==> config.mk <==
export PLATFORM = ihp-sg13g2
export DESIGN_NAME = kbd_event_ctrl_flat
export DESIGN_NICKNAME = d
export VERILOG_FILES = /design/src/rtl/kbd_event_ctrl_pkg.sv /design/src/rtl/kbd_event_ctrl_if.sv /design/src/rtl/kbd_event_ctrl_fifo.sv /design/src/rtl/kbd_event_ctrl.sv /design/src/flat_wrapper.sv
export SDC_FILE = /design/constraint.sdc
export NUM_CORES = 1
export LEC_CHECK = 0
export BUFFER_PORTS_ARGS = -buffer_cell sg13g2_buf_2
export CAP_MARGIN = 15
export CORE_MARGIN = 20
export CORE_UTILIZATION = 45
export CTS_BUF_LIST = sg13g2_buf_4
export CTS_CLUSTER_SIZE = 6
export DETAILED_ROUTE_END_ITERATION = 8
export GPL_ROUTABILITY_DRIVEN = 0
export MAX_ROUTING_LAYER = Metal4
export SYNTH_ARGS = -nofsm -noshare
export SYNTH_HDL_FRONTEND = slang
export SYNTH_SLANG_ARGS = --single-unit
==> constraint.sdc <==
create_clock -name clk -period 1.7 [get_ports clk]
set_input_delay 0.085 -clock clk [delete_from_list [all_inputs] [get_ports clk]]
set_output_delay 0.085 -clock clk [all_outputs]
set_load 0.01 [all_outputs]
==> src/rtl/kbd_event_ctrl_pkg.sv <==
// Shared types and mapped key codes for the keyboard event controller.
package kbd_ctrl_pkg;

    localparam logic [8:0] KEY_UP    = 9'h175;
    localparam logic [8:0] KEY_DOWN  = 9'h172;
    localparam logic [8:0] KEY_LEFT  = 9'h16B;
    localparam logic [8:0] KEY_RIGHT = 9'h174;
    localparam int         NUM_KEYS  = 4;

    typedef struct packed {
        logic [8:0] code;
        logic       is_make;
    } kbd_event_t;

    typedef enum logic [1:0] {
        EV_NONE  = 2'd0,
        EV_MAKE  = 2'd1,
        EV_BRAKE = 2'd2
    } ev_kind_e;

    // One-hot match of a scan code against the mapped keys, bit order UP, DOWN, LEFT, RIGHT.
    function automatic logic [NUM_KEYS-1:0] key_match(input logic [8:0] code);
        logic [NUM_KEYS-1:0] hit;
        hit    = '0;
        hit[0] = (code == KEY_UP);
        hit[1] = (code == KEY_DOWN);
        hit[2] = (code == KEY_LEFT);
        hit[3] = (code == KEY_RIGHT);
        return hit;
    endfunction

endpackage

==> src/rtl/kbd_event_ctrl_if.sv <==
// Consumer-side handshake for queued keyboard events.
interface kbd_event_if;
    logic       ev_valid;
    logic       ev_ready;
    logic [8:0] ev_code;
    logic       ev_make;

    modport master (output ev_valid, output ev_code, output ev_make, input ev_ready);
    modport slave  (input ev_valid, input ev_code, input ev_make, output ev_ready);
endinterface

==> src/rtl/kbd_event_ctrl_fifo.sv <==
// Event FIFO: power-of-two depth, naturally wrapping pointers, exact occupancy count.
module kbd_event_fifo
    import kbd_ctrl_pkg::*;
#(
    parameter int DEPTH = 8
) (
    input  logic                   clk,
    input  logic                   rst,
    input  logic                   flush_i,
    input  logic                   push_i,
    input  kbd_event_t             push_data_i,
    output logic                   push_accept_o,
    input  logic                   pop_i,
    output kbd_event_t             head_o,
    output logic                   head_valid_o,
    output logic [$clog2(DEPTH):0] count_o
);
    localparam int AW = $clog2(DEPTH);
    localparam int CW = AW + 1;

    kbd_event_t      mem_q [DEPTH];
    logic [AW-1:0]   rd_ptr_q, rd_ptr_d;
    logic [AW-1:0]   wr_ptr_q, wr_ptr_d;
    logic [CW-1:0]   count_q, count_d;
    logic            pop_ok;
    logic            push_ok;

    assign head_valid_o  = (count_q != '0);
    assign count_o       = count_q;
    assign head_o        = head_valid_o ? mem_q[rd_ptr_q] : '0;
    assign push_accept_o = push_ok;

    // Handshake qualification; a full queue still accepts when the head leaves this cycle.
    always_comb begin
        pop_ok   = pop_i & head_valid_o & ~flush_i;
        push_ok  = push_i & ~flush_i & ((count_q < CW'(DEPTH)) | pop_ok);
        rd_ptr_d = rd_ptr_q;
        wr_ptr_d = wr_ptr_q;
        count_d  = count_q;
        if (pop_ok)  rd_ptr_d = rd_ptr_q + AW'(1);
        if (push_ok) wr_ptr_d = wr_ptr_q + AW'(1);
        case ({push_ok, pop_ok})
            2'b10:   count_d = count_q + CW'(1);
            2'b01:   count_d = count_q - CW'(1);
            default: count_d = count_q;
        endcase
    end

    // Pointer and count registers; flush behaves like a local reset.
    always_ff @(posedge clk) begin
        if (rst || flush_i) begin
            rd_ptr_q <= '0;
            wr_ptr_q <= '0;
            count_q  <= '0;
        end else begin
            rd_ptr_q <= rd_ptr_d;
            wr_ptr_q <= wr_ptr_d;
            count_q  <= count_d;
        end
    end

    // Storage write; contents need no reset since count gates visibility.
    always_ff @(posedge clk) begin
        if (!rst && push_ok) begin
            mem_q[wr_ptr_q] <= push_data_i;
        end
    end

endmodule

==> src/rtl/kbd_event_ctrl.sv <==
// Keyboard event controller: classifies make/brake pulses, filters typematic
// repeats of held mapped keys, tracks held state and queues events for a consumer.
module kbd_event_ctrl
    import kbd_ctrl_pkg::*;
#(
    parameter int DEPTH           = 8,
    parameter bit SUPPRESS_REPEAT = 1'b1
) (
    input  logic                   clk,
    input  logic                   resetN,
    input  logic [8:0]             key_Pressed,
    input  logic                   make,
    input  logic                   brake,
    input  logic                   flush,
    kbd_event_if.master            ev_if,
    output logic [NUM_KEYS-1:0]    held,
    output logic [$clog2(DEPTH):0] ev_count,
    output logic                   overflow,
    input  logic                   ovf_clear
);
    ev_kind_e            ev_kind;
    logic [NUM_KEYS-1:0] key_hit;
    logic                repeat_drop;
    logic                push;
    logic                pop;
    logic                push_accept;
    logic                head_valid;
    kbd_event_t          push_data;
    kbd_event_t          head;
    logic [NUM_KEYS-1:0] held_q, held_d;
    logic                overflow_q, overflow_d;

    // Classification, repeat filter, held-table and sticky overflow next-state.
    always_comb begin
        ev_kind = EV_NONE;
        if (brake)     ev_kind = EV_BRAKE;
        else if (make) ev_kind = EV_MAKE;

        key_hit     = key_match(key_Pressed);
        repeat_drop = SUPPRESS_REPEAT && (ev_kind == EV_MAKE) && ((key_hit & held_q) != '0);
        push        = (ev_kind != EV_NONE) && !repeat_drop && !flush;
        push_data   = '{code: key_Pressed, is_make: (ev_kind == EV_MAKE)};
        pop         = head_valid & ev_if.ev_ready;

        held_d = held_q;
        if (flush)                      held_d = '0;
        else if (ev_kind == EV_MAKE)    held_d = held_q | key_hit;
        else if (ev_kind == EV_BRAKE)   held_d = held_q & ~key_hit;

        overflow_d = overflow_q | (push & ~push_accept);
        if (ovf_clear) overflow_d = 1'b0;
    end

    // Held table and overflow flag registers.
    always_ff @(posedge clk) begin
        if (resetN) begin
            held_q     <= '0;
            overflow_q <= 1'b0;
        end else begin
            held_q     <= held_d;
            overflow_q <= overflow_d;
        end
    end

    kbd_event_fifo #(.DEPTH(DEPTH)) u_fifo (
        .clk          (clk),
        .rst          (resetN),
        .flush_i      (flush),
        .push_i       (push),
        .push_data_i  (push_data),
        .push_accept_o(push_accept),
        .pop_i        (pop),
        .head_o       (head),
        .head_valid_o (head_valid),
        .count_o      (ev_count)
    );

    assign ev_if.ev_valid = head_valid;
    assign ev_if.ev_code  = head.code;
    assign ev_if.ev_make  = head.is_make;
    assign held           = held_q;
    assign overflow       = overflow_q;

endmodule

==> src/flat_wrapper.sv <==
// flat-port wrapper written by rule: the top's interface ports become plain ports
module kbd_event_ctrl_flat import kbd_ctrl_pkg::*;
#(
    parameter int DEPTH           = 8,
    parameter bit SUPPRESS_REPEAT = 1'b1
)
  (clk, resetN, key_Pressed, make, brake, flush, held, ev_count, overflow, ovf_clear, ev_if_ev_valid, ev_if_ev_code, ev_if_ev_make, ev_if_ev_ready);
  kbd_event_if ev_if_i ();
  input  logic clk;
  input  logic resetN;
  input  logic [8:0] key_Pressed;
  input  logic make;
  input  logic brake;
  input  logic flush;
  output logic [NUM_KEYS-1:0] held;
  output logic [$clog2(DEPTH):0] ev_count;
  output logic overflow;
  input  logic ovf_clear;
  output wire logic [$bits(ev_if_i.ev_valid)-1:0] ev_if_ev_valid;
  output wire logic [$bits(ev_if_i.ev_code)-1:0] ev_if_ev_code;
  output wire logic [$bits(ev_if_i.ev_make)-1:0] ev_if_ev_make;
  input wire logic [$bits(ev_if_i.ev_ready)-1:0] ev_if_ev_ready;
  assign ev_if_ev_valid = ev_if_i.ev_valid;
  assign ev_if_ev_code = ev_if_i.ev_code;
  assign ev_if_ev_make = ev_if_i.ev_make;
  assign ev_if_i.ev_ready = ev_if_ev_ready;
  kbd_event_ctrl #(.DEPTH(DEPTH), .SUPPRESS_REPEAT(SUPPRESS_REPEAT)) u_core (.clk(clk), .resetN(resetN), .key_Pressed(key_Pressed), .make(make), .brake(brake), .flush(flush), .ev_if(ev_if_i), .held(held), .ev_count(ev_count), .overflow(overflow), .ovf_clear(ovf_clear));
endmodule
# Yosys cells after proc, flatten, opt, wreduce, memory -nomap -nowiden
# Memories as Yosys holds them, arrays and structs flattened. A register that Yosys moved wholly into a read port is not among the register bits.
# Index checks and enable logic that the tools add are counted.
# op_classes
bitwise	14
n_eq_ne	8
n_mux	10
add_sub_neg	4
reduce_logical	15
magnitude_cmp	1
# ops
operator	n
$eq A9 B9 Y1 const B	4
$mux W10	1
$and A4 B4 Y4	2
$mux W4	2
$pmux W4 S2	1
$reduce_bool A4 Y1	2
$add A3 B1 Y3 const B	2
$and A1 B1 Y1	6
$mux W3	2
$reduce_bool A2 Y1	3
$add A4 B1 Y4 const B	1
$eq A2 B1 Y1 const B	2
$eq A2 B2 Y1 const B	2
$logic_and A1 B1 Y1	4
$lt A4 B4 Y1 const B	1
$not A4 Y4	1
$or A4 B4 Y4	1
$reduce_or A2 Y1	2
$sub A4 B1 Y4 const B	1
$logic_not A1 Y1	3
$mux W1	3
$mux W2	1
$not A1 Y1	2
$or A1 B1 Y1	2
$logic_or A1 B1 Y1	1
# word_totals
ramBits	80
mem_count	1
ff_bits	15
wordCells	58
# memory_table
name	depth	width	read_ports	rd_clocked_by_memory_dff	write_ports	line	text
u_core.u_fifo.mem_q	8	10	1	1	1	kbd_event_ctrl_fifo.sv:21	kbd_event_t mem_q [DEPTH];

# Logic depth before layout (Yosys ltp)
# Gate-level depths: netlist of the first run.
# logic_depth
ltp_word	12
mapped_depth	10
ltp_nobuf	6

# By module
# From an unflattened synthesis of the first run, not the netlist that was laid out.
# unflattened
hier_cells	364
area_unflattened_um2	8534.9
# by_module_without_submodules
module	cells_each	area_each_um2	n_inst
kbd_event_fifo	307	7803.7	1
kbd_event_ctrl	57	731.2	1

# Worst setup path after synthesis of the first run
# OpenSTA, ideal clock, no wires.
# synth_path
path_type	input to register
from	input port key_Pressed[7]
to	memory u_core.u_fifo.mem_q[6][1] in the netlist's numbering
n_path_buf	4
path_stages	10
t_arrival_ps	1180
slack_ps	397
required_ps	1578
setup_time_ps	122
cell_sequence	buf_16 nand3b_1 or4_1 o21ai_1 a22oi_1 buf_4 buf_16 nand3_1 buf_8 mux2_1
# synth_via
elab_chain_len	12
word_cells_on_any_way	15
cone_classes	4 x eq/ne; 2 x mux; 3 x bitwise; 6 x reduce/logical
# synth_rtl
element	line	text
from (decl)	flat_wrapper.sv:11	input logic [8:0] key_Pressed;
$eq A9 B9 Y1 (on tied branches)	-	
$and A4 B4 Y4 *	kbd_event_ctrl.sv:40	repeat_drop = SUPPRESS_REPEAT && (ev_kind == EV_MAKE) && ((key_hit & held_q) != '0);
$reduce_bool A4 Y1 *	kbd_event_ctrl.sv:40	
$logic_and A1 B1 Y1 *	kbd_event_ctrl.sv:40	
$logic_not A1 Y1 *	kbd_event_ctrl.sv:41	push = (ev_kind != EV_NONE) && !repeat_drop && !flush;
$logic_and A1 B1 Y1 * (2 in series)	kbd_event_ctrl.sv:41	
$and A1 B1 Y1 * (2 in series)	kbd_event_ctrl_fifo.sv:36	push_ok = push_i & ~flush_i & ((count_q < CW'(DEPTH)) | pop_ok);
$logic_and A1 B1 Y1 *	kbd_event_ctrl_fifo.sv:64	if (!rst && push_ok) begin
$mux W1 *	kbd_event_ctrl_fifo.sv:64	
$mux W1 (not written as such) *	kbd_event_ctrl_fifo.sv:65	mem_q[wr_ptr_q] <= push_data_i;
to (decl)	kbd_event_ctrl_fifo.sv:21	
# Every way passes the cells marked *; elsewhere a longest branch is shown, timed or not.

==> flow_summary.toml, run 1 <==
[min_path]
hold_class = "primary input to register"

[synthesis]
synth_area_leaders = "dfrbpq_1 (54%), mux2_1 (16%), mux4_1 (8.5%)"
yosysSeqAreaShare_pct = 53.73
synthMuxAreaShare_pct = 24.97
yosys.area_share.simple_pct = 10.21
yosys.area.top_type = "dfrbpq_1"
syn_area_mm2 = 0.008936
synth_top_area_share_pct = 53.73
synthXorXnorAreaFrac_pct = 0.6498
syn_avg_cell_area_um2 = 23.64
synth_comb_area_leader = "multiplexers"
synth.distinct_cells = 32
netlist_instances = 378
synth_ff_type = "dfrbpq_1"
yosys_register_bits = 98
synth_warnings = 1
synth-compound-area-share_pct = 3.512

[placed_design]
place_inst = 515
port_buffers = 35
dp_hpwl_um = 11360

[routing]
wl_per_cell_um = 27.08
drt_iter0_drc = 161
routed-wl-metal3_um = 6765
wl_um = 14980
antenna_left = 0
routed_via_density = 5.709
dr.pass1.iters = 4
drc_errors = 0
routedLengthmetal2_um = 8045
wl_metal4_um = 165
vias = 3157

[cts]
cts_tree = "done"
clockBufferDepth = 2
cts.sinks = 98
clk_latency_ns = 0.30
clockRootBuffer = "buf_4"
ctsResizeCount = 0
cts_made_buffers = 17
h-tree-depth = 4
clkTransAtPathRegs_ns = 0.05

[timing]
finalCriticalPeriod_ns = 1.559
setup-violations-final = 0
final-max-slew-violation-count = 0
skew_ns = 0.007355
final-hold-violation-count = 0
drv_fanout = 1
max_slew_margin_pct = 84.99
worst_slew_pin_slew_ns = 0.3762
fmax_ghz = 0.6415
finalCritPeriodShare_pct = 91.70
rsz0062_at_grt = "false"
setup_tns_ns = 0

[run]
cap_violations = 0

[layout]
nets = 557
diodes = 0
area_growth_pct = 13.79
drive_above_1_share_pct = 11.75
final_cell_mix = "dfrbpq_1 (98), tiehi (98), mux2_1 (81)"
stdcell_count = 553

[run_status]
violations = "fanout limit"
status = "finished, violations left"

[die]
rows = 36
dieArea_mm2 = 0.03273
start_util_pct = 46.69
coreArea_mm2 = 0.01914
io_pins = 36
dieHeight_um = 180.9
num_tap_cells = 0
die_x_um = 180.9

[power_and_ir_drop]
leakagePower_uw = 0.6112
p_per_area_mw_per_mm2 = 456.6
ir_worst_vdd_uv = 3387

[setup_path]
cp.required_ns = 1.62
worstPathMaxFanout = 8
start_kind = "register"
worstPathArrival_ns = 1.47
criticalPathCategory = "register to output port"
crit_path_end_kind = "output port"

[grt]
grt_max_degree = 17
grt_use_total_pct = 8.799
grt_pass1_vias = 3427
gr-total-overflow = 0
antenna_found_initial = 0
grt_pass1_wl_um = 23490
## kinds of logic (layout without fill, tap and decap cells)
kind of cell,count (synthesis),after routing
multiplexers,101,101
other,1,98
AO/OA/AOI/OAI,33,33
buffers and inverters,45,123
XOR/XNOR,4,4
AND/OR/NAND/NOR,96,96
flip-flops,98,98
## power breakdown
part | switching, uW | internal [uW]
logic | 152 | 202
registers | 64.0 | 3330
clock network | 503 | 390
total | 719 | 3920
## critical path, stage by stage (launching register included)
cell and delay (ns):
dfrbpq_1 0.41, buf_4 0.28, mux4_1 0.26, nand2b_1 0.05, a21oi_1 0.07, buf_2 0.09
## worst paths after layout
check                                         to  slack (ns)                        start  cells past startpoint
max                             ev_if_ev_code[5]        0.14                     register                      5
min          u_core.u_fifo.mem_q[3][5]$_DFFE_PP_        0.04               key_Pressed[4]                      2
max reg2reg  u_core.u_fifo.mem_q[4][1]$_DFFE_PP_        0.17  u_core.held[2]$_SDFFE_PP0P_                      8
min reg2reg          u_core.held[1]$_SDFFE_PP0P_        0.30  u_core.held[1]$_SDFFE_PP0P_                      2
## metal layers
layer,part of all wire (%),GRT usage [%],vias to the layer above
Metal1,-,-,1687
Metal2,54,15.65,1423
Metal5,0,-,-
Metal3,45,10.28,47
Metal4,1.1,0,0
## area by class of cell
type / count / area [um^2]
Inverter: 10 / 54.43
Multi-Input combinational cell: 234 / 3516
Sequential cell: 98 / 4801
Clock buffer: 17 / 246.8
Fill cell: 1031 / 8970
Timing Repair Buffer: 82 / 762.0
Tie cell: 98 / 711.2
Clock inverter: 14 / 76.20
## metrics by stage
| step | utilization [%] | total power [uW] | instance area (um^2) | setup slack [ns] | hold slack, ns |
|---|---|---|---|---|---|
| floorplan | - | 3704 | 9640 | 0.3974 | 0.1429 |
| global placement | 51.00 | 3777 | 9760 | 0.1173 | 0.2045 |
| detailed placement | 51.00 | 3787 | 9760 | 0.05861 | 0.2120 |
| CTS | 52.94 | 4676 | 10130 | 0.09086 | 0.02269 |
| global route | 53.13 | 4805 | 10170 | 0.01426 | 0.01696 |
| finish | 53.13 | 4643 | 10170 | 0.1412 | 0.03543 |
## synthesized netlist by cell type (all sizes together), types with 3 or more instances
cell type  instances
inv               10
and3               4
nor2b              7
or3                3
o21ai              9
nand2             20
nor2              12
buf               35
a21oi             20
nand4              4
nor4               5
mux4              20
nand3              9
or4                4
dfrbpq            98
nand2b            14
nor3               5
nand3b             4
mux2              81
## sequential cells by signal, indices dropped and copies added (netlist names), named ones only
signal                  cells
u_core.u_fifo.wr_ptr_q      3
u_core.u_fifo.rd_ptr_q      3
u_core.u_fifo.count_o       4
u_core.overflow             1
u_core.u_fifo.mem_q        80
u_core.held                 4
## timing repair
item                                    4_1_cts  5_1_grt
endpoints found under the hold margin         4        0
setup buffers                                 0        4
endpoints found under the setup margin        0        3
hold buffers                                  3        0
Power figures use the tool's default switching activity.
==> run 2: changes to the inputs <==
- HOLD_SLACK_MARGIN: not set -> 0.12
==> run 2 against run 1 <==
Against the previous run: the run still ends with fanout limit unresolved; largest cell class unchanged; highest routed layer unchanged; first-iteration DRC count stayed put; core utilization is 0.52 points higher; register-to-register slack hardly changed.
==> flow_summary.toml, run 2 (synthesized netlist as in run 1, its figures left out) <==
[run_status]
status = "finished, violations left"
violations = "fanout limit"

[setup_path]
cpPeakStageDelay_ns = 0.36
start_kind = "primary input"
cp.required_ns = 1.88
worstPathMaxFanout = 8
crit_path_end_kind = "register"
crit_chain = "dlygate4sd3_1 > buf_2 > nand2b_1 > or4_1 > o21ai_1 > a22oi_1 > buf_1 > nand3_1 > buf_2 > mux2_1"
slowest_stage = "dlygate4sd3_1"
crit_top_cell = "buf_2"
worstPathArrival_ns = 1.79
criticalPathCategory = "primary input to register"

[routing]
drt_iter0_drc = 161
drc_errors = 0
dr.pass1.iters = 4
wl_per_cell_um = 26.87
antenna_left = 0
wl_um = 15020
routed_via_density = 5.658
vias = 3163

[timing]
drv_fanout = 1
hold_slack_ns = 0.1411
setup-violations-final = 0
skew_ns = 0.007139
fmax_ghz = 0.6215
finalCritPeriodShare_pct = 94.64
max_slew_margin_pct = 85.04
final-hold-violation-count = 0
finalCriticalPeriod_ns = 1.609
final-max-slew-violation-count = 0
rsz0062_at_grt = "false"
setup_tns_ns = 0
worst_slew_pin_slew_ns = 0.3752

[layout]
postLayoutCoreUtil_pct = 53.65
largest_reg_flops = 80
final_cell_mix = "dfrbpq_1 (98), tiehi (98), mux2_1 (81)"
regMostFlops = "u_core.u_fifo.mem_q"
drive_above_1_share_pct = 11.81
area_growth_pct = 14.90
nets = 563
diodes = 0

[grt]
grt_use_total_pct = 8.820
grt_pass1_vias = 3457
antenna_found_initial = 0
gr-total-overflow = 0
grt_pass1_wl_um = 23580
grt_max_degree = 17

[cts]
clockRootBuffer = "buf_4"
clk_latency_ns = 0.30
cts_made_buffers = 17
h-tree-depth = 4
clockBufferDepth = 2
cts.sinks = 98
cts_tree = "done"
clkTransAtPathRegs_ns = 0.05

[run]
cap_violations = 0

[die]
num_tap_cells = 0
start_util_pct = 46.69
dieHeight_um = 180.9
die_x_um = 180.9
dieArea_mm2 = 0.03273
coreArea_mm2 = 0.01914
rows = 36
io_pins = 36

[power_and_ir_drop]
leakagePower_uw = 0.6077
p_total_uw = 4648
ir_worst_vdd_uv = 3388
p_per_area_mw_per_mm2 = 452.7

[min_path]
hold_class = "primary input to register"

[placed_design]
port_buffers = 35
dp_hpwl_um = 11360
[run 2: cell types whose count changed in the layout (fill, tap and decap cells not counted), sizes merged]
cell         before  now
dlygate4sd3       3    9
[run 2: layout make-up]
| type | count | area, um^2 |
|---|---|---|
| clock inverters | 14 | 76.20 |
| fillers | 1022 | 8871 |
| tie cells | 98 | 711.2 |
| repair buffers | 88 | 861.8 |
| inverters | 10 | 54.43 |
| multi-input cells | 234 | 3516 |
| clock buffers | 17 | 246.8 |
| flip-flops and latches | 98 | 4801 |
[run 2: final timing paths]
check	startpoint	slack, ns	endpoint	cells after the start
worst max register to register	u_core.held[2]$_SDFFE_PP0P_	0.18	u_core.u_fifo.mem_q[4][1]$_DFFE_PP_	8
worst min register to register	u_core.held[2]$_SDFFE_PP0P_	0.31	u_core.held[2]$_SDFFE_PP0P_	2
worst max-delay path	key_Pressed[3]	0.09	u_core.u_fifo.mem_q[7][8]$_DFFE_PP_	10
worst min-delay path	key_Pressed[0]	0.14	u_core.held[2]$_SDFFE_PP0P_	5
[run 2: stage by stage]
step           worst slack, ns  area (um^2)  std cells
3_5_place_dp           0.05861         9760        515
4_1_cts                0.08263        10230        555
5_1_grt                0.01320        10270        559
6_report               0.09106        10270        559
3_3_place_gp            0.1173         9760        515
2_1_floorplan           0.3974         9640        475
[run 2: critical path, delay by kind of cell]
family                 cells  cell delay [ns]
AO/OA/AOI/OAI              2             0.24
buffers and inverters      4             0.80
multiplexers               1             0.19
AND/OR/NAND/NOR            3             0.49
[run 2: report_power, final]
group,internal (uW),switching (uW),total (uW)
sequential,3330,64.2,3390
combinational,206,153,359
clock,390,504,894
total,3930,720,4650
[run 2: metal layers]
| layer | up-vias | GRT usage, % | wire, um |
|---|---|---|---|
| Metal4 | 0 | 0 | 185 |
| Metal5 | - | - | 0 |
| Metal3 | 38 | 10.32 | 6786 |
| Metal2 | 1425 | 15.68 | 8047 |
| Metal1 | 1700 | - | - |
[run 2: timing repair]
item,in CTS,in global routing
setup endpoints to repair,0,7
gates resized for setup,0,1
setup buffers,0,4
hold buffers,9,0
endpoints found under the hold margin,9,0
==> run 3: changes to the inputs <==
--- a/config.mk
+++ b/config.mk
@@ -7,3 +7,3 @@
 export LEC_CHECK = 0
-export BUFFER_PORTS_ARGS = -buffer_cell sg13g2_buf_2
+export BUFFER_PORTS_ARGS = -buffer_cell sg13g2_buf_4
 export CAP_MARGIN = 15
==> constraint.sdc (replaced) <==
create_clock -name clk -period 1.7 [get_ports clk]
set_input_delay 0.34 -clock clk [delete_from_list [all_inputs] [get_ports clk]]
set_output_delay 0.34 -clock clk [all_outputs]
set_load 0.01 [all_outputs]
==> run 3 against run 2 <==
Against the previous run: the run still ends with fanout limit unresolved; clock power grew 2%; die area is the same; worst hold slack gained 0.026 ns; first-iteration DRC count shrank 4.3%; maximum frequency grew 2.0%; register-to-register slack gained 0.06 ns; cell count shrank 0.36%; critical path type is now register to output port; largest cell class unchanged; largest power group unchanged.
==> flow_summary.toml, run 3 (synthesized netlist as in run 1, its figures left out) <==
[routing]
wl_per_cell_um = 26.44
vias = 3165
routedLengthmetal2_um = 7918
wl_um = 14730
dr.pass1.iters = 4
drc_errors = 0
wl_metal4_um = 124
drt_iter0_drc = 154
routed_via_density = 5.682
antenna_left = 0
routed-wl-metal3_um = 6681

[setup_path]
criticalPathCategory = "register to output port"
cpPeakStageDelay_ns = 0.27
r2r_slack_ns = 0.24
cp_num_buf_inv = 2
worstPathArrival_ns = 1.24
r2r_start = "u_core.held[2]$_SDFFE_PP0P_"
worstPathMaxFanout = 7
rr_worst_depth = 8
r2r-end = "u_core.u_fifo.mem_q[0][1]$_DFFE_PP_"
cp.required_ns = 1.36
start_kind = "register"
crit_path_end_kind = "output port"
critPathTopFamily = "buffers and inverters"
slowest_stage = "dfrbpq_2"
crit_chain = "buf_2 > mux4_1 > nand2_1 > a21oi_1 > buf_4"

[cts]
h-tree-depth = 4
clockRootBuffer = "buf_4"
clkTransAtPathRegs_ns = 0.05
clockBufferDepth = 2
cts_made_buffers = 17
cts_tree = "done"
cts.sinks = 98
clk_latency_ns = 0.30

[timing]
setup_tns_ns = 0
final-hold-violation-count = 0
hold_slack_ns = 0.1674
max_slew_margin_pct = 85.53
worst_slew_pin_slew_ns = 0.3628
fmax_ghz = 0.6340
setup-violations-final = 0
drv_fanout = 1
finalCriticalPeriod_ns = 1.577
skew_ns = 0.009930
finalCritPeriodShare_pct = 92.78
rsz0062_at_grt = "false"
final-max-slew-violation-count = 0
layout_setup_ws_ns = 0.1227

[placed_design]
place_ws_ns = 0.0003648
dp_hpwl_um = 11310
port_buffers = 35

[die]
coreArea_mm2 = 0.01914
die_x_um = 180.9
io_pins = 36
num_tap_cells = 0
rows = 36
dieHeight_um = 180.9
dieArea_mm2 = 0.03273
start_util_pct = 46.69

[grt]
grt_pass1_wl_um = 23530
gr-total-overflow = 0
grt_max_degree = 17
antenna_found_initial = 0
grt_pass1_vias = 3544
grt_use_total_pct = 8.878

[layout]
area_growth_pct = 18.44
final_common_cell = "tiehi"
fill_cells = 988
nets = 561
final_cell_mix = "tiehi (98), dfrbpq_1 (96), mux2_1 (81)"
drive_above_1_share_pct = 14.00
regMostFlops = "u_core.u_fifo.mem_q"
largest_reg_flops = 80
diodes = 0

[min_path]
holdPathStages = 2
holdPathEnd = "u_core.overflow$_SDFF_PP0_"
hold_class = "primary input to register"
min-delay-start = "ovf_clear"

[power_and_ir_drop]
leakagePower_uw = 0.5983
clkPwrFrac_pct = 19.5
ir_worst_vdd_uv = 4189
net-switching-power_uw = 735.9
comb_power_share_pct = 8.1
p_int_uw = 3945
power.switching_fraction_pct = 15.72
p_per_area_mw_per_mm2 = 442.3
seqPwrFrac_pct = 72.4

[run_status]
violations = "fanout limit"
status = "finished, violations left"

[run]
cap_violations = 0
-- run 3: cell types whose count changed in the layout (fill, tap and decap cells not counted) --
cell,before,now
buf_1,31,28
buf_2,43,3
buf_8,3,16
dfrbpq_2,0,2
dlygate4sd3_1,9,0
buf_4,19,56
dfrbpq_1,98,96
-- run 3: area by class of cell --
class | count | area [um^2] | area share (%)
clock buffers | 17 | 246.8 | 2.332
clock inverters | 14 | 76.20 | 0.7200
inverters | 10 | 54.43 | 0.5143
multi-input cells | 234 | 3516 | 33.22
flip-flops and latches | 98 | 4805 | 45.40
tie cells | 98 | 711.2 | 6.720
repair buffers | 86 | 1174 | 11.09
-- run 3: power groups by stage --
stage | Clock [uW] | Sequential (uW) | Combinational (uW)
finish | 911 | 3390 | 378
global route | 1040 | 3400 | 417
CTS | 944 | 3390 | 379
detailed placement | 0 | 3440 | 373
global placement | 0 | 3430 | 367
floorplan | 0 | 3410 | 293
-- run 3: timing repair --
| item | CTS | global route |
|---|---|---|
| hold buffers | 0 | 0 |
| setup buffers | 2 | 1 |
| pin swaps | 1 | 0 |
| resized for setup | 2 | 2 |
| endpoints found under the setup margin | 6 | 6 |
-- run 3: per-stage QoR --
step	power [uW]	utilization, %	std cells	area [um^2]
2_1_floorplan	3704	-	475	9640
3_3_place_gp	3802	53.36	523	10210
3_5_place_dp	3814	53.36	523	10210
4_1_cts	4717	55.20	556	10570
5_1_grt	4854	55.30	557	10580
6_report	4681	55.30	557	10580
-- run 3: worst register-to-register path, stage by stage (launching register included) --
cell and delay (ns):
dfrbpq_1 0.20, and2_1 0.08, a22oi_1 0.10, o21ai_1 0.11
a22oi_1 0.14, buf_4 0.15, nand4_1 0.26, buf_8 0.17
mux2_1 0.13
-- run 3: how the worst max path moves through the flow --
stage               depth (start not counted)  slack, ns                             endpoint
floorplan                                  10       0.14  u_core.u_fifo.mem_q[6][1]$_DFFE_PP_
global placement                            9       0.03  u_core.u_fifo.mem_q[2][0]$_DFFE_PP_
detailed placement                          9     0.0004  u_core.u_fifo.mem_q[4][1]$_DFFE_PP_
CTS                                         5      0.006                     ev_if_ev_code[4]
global route                                5       0.02                     ev_if_ev_code[4]
finish                                      5       0.12                     ev_if_ev_code[3]
-- run 3: layer usage --
metal,vias to the layer above,track usage [%],part of all wire [%]
Metal1,1706,-,-
Metal2,1418,15.34,54
Metal3,41,10.72,45
Metal4,0,0,0.84
Metal5,-,-,0
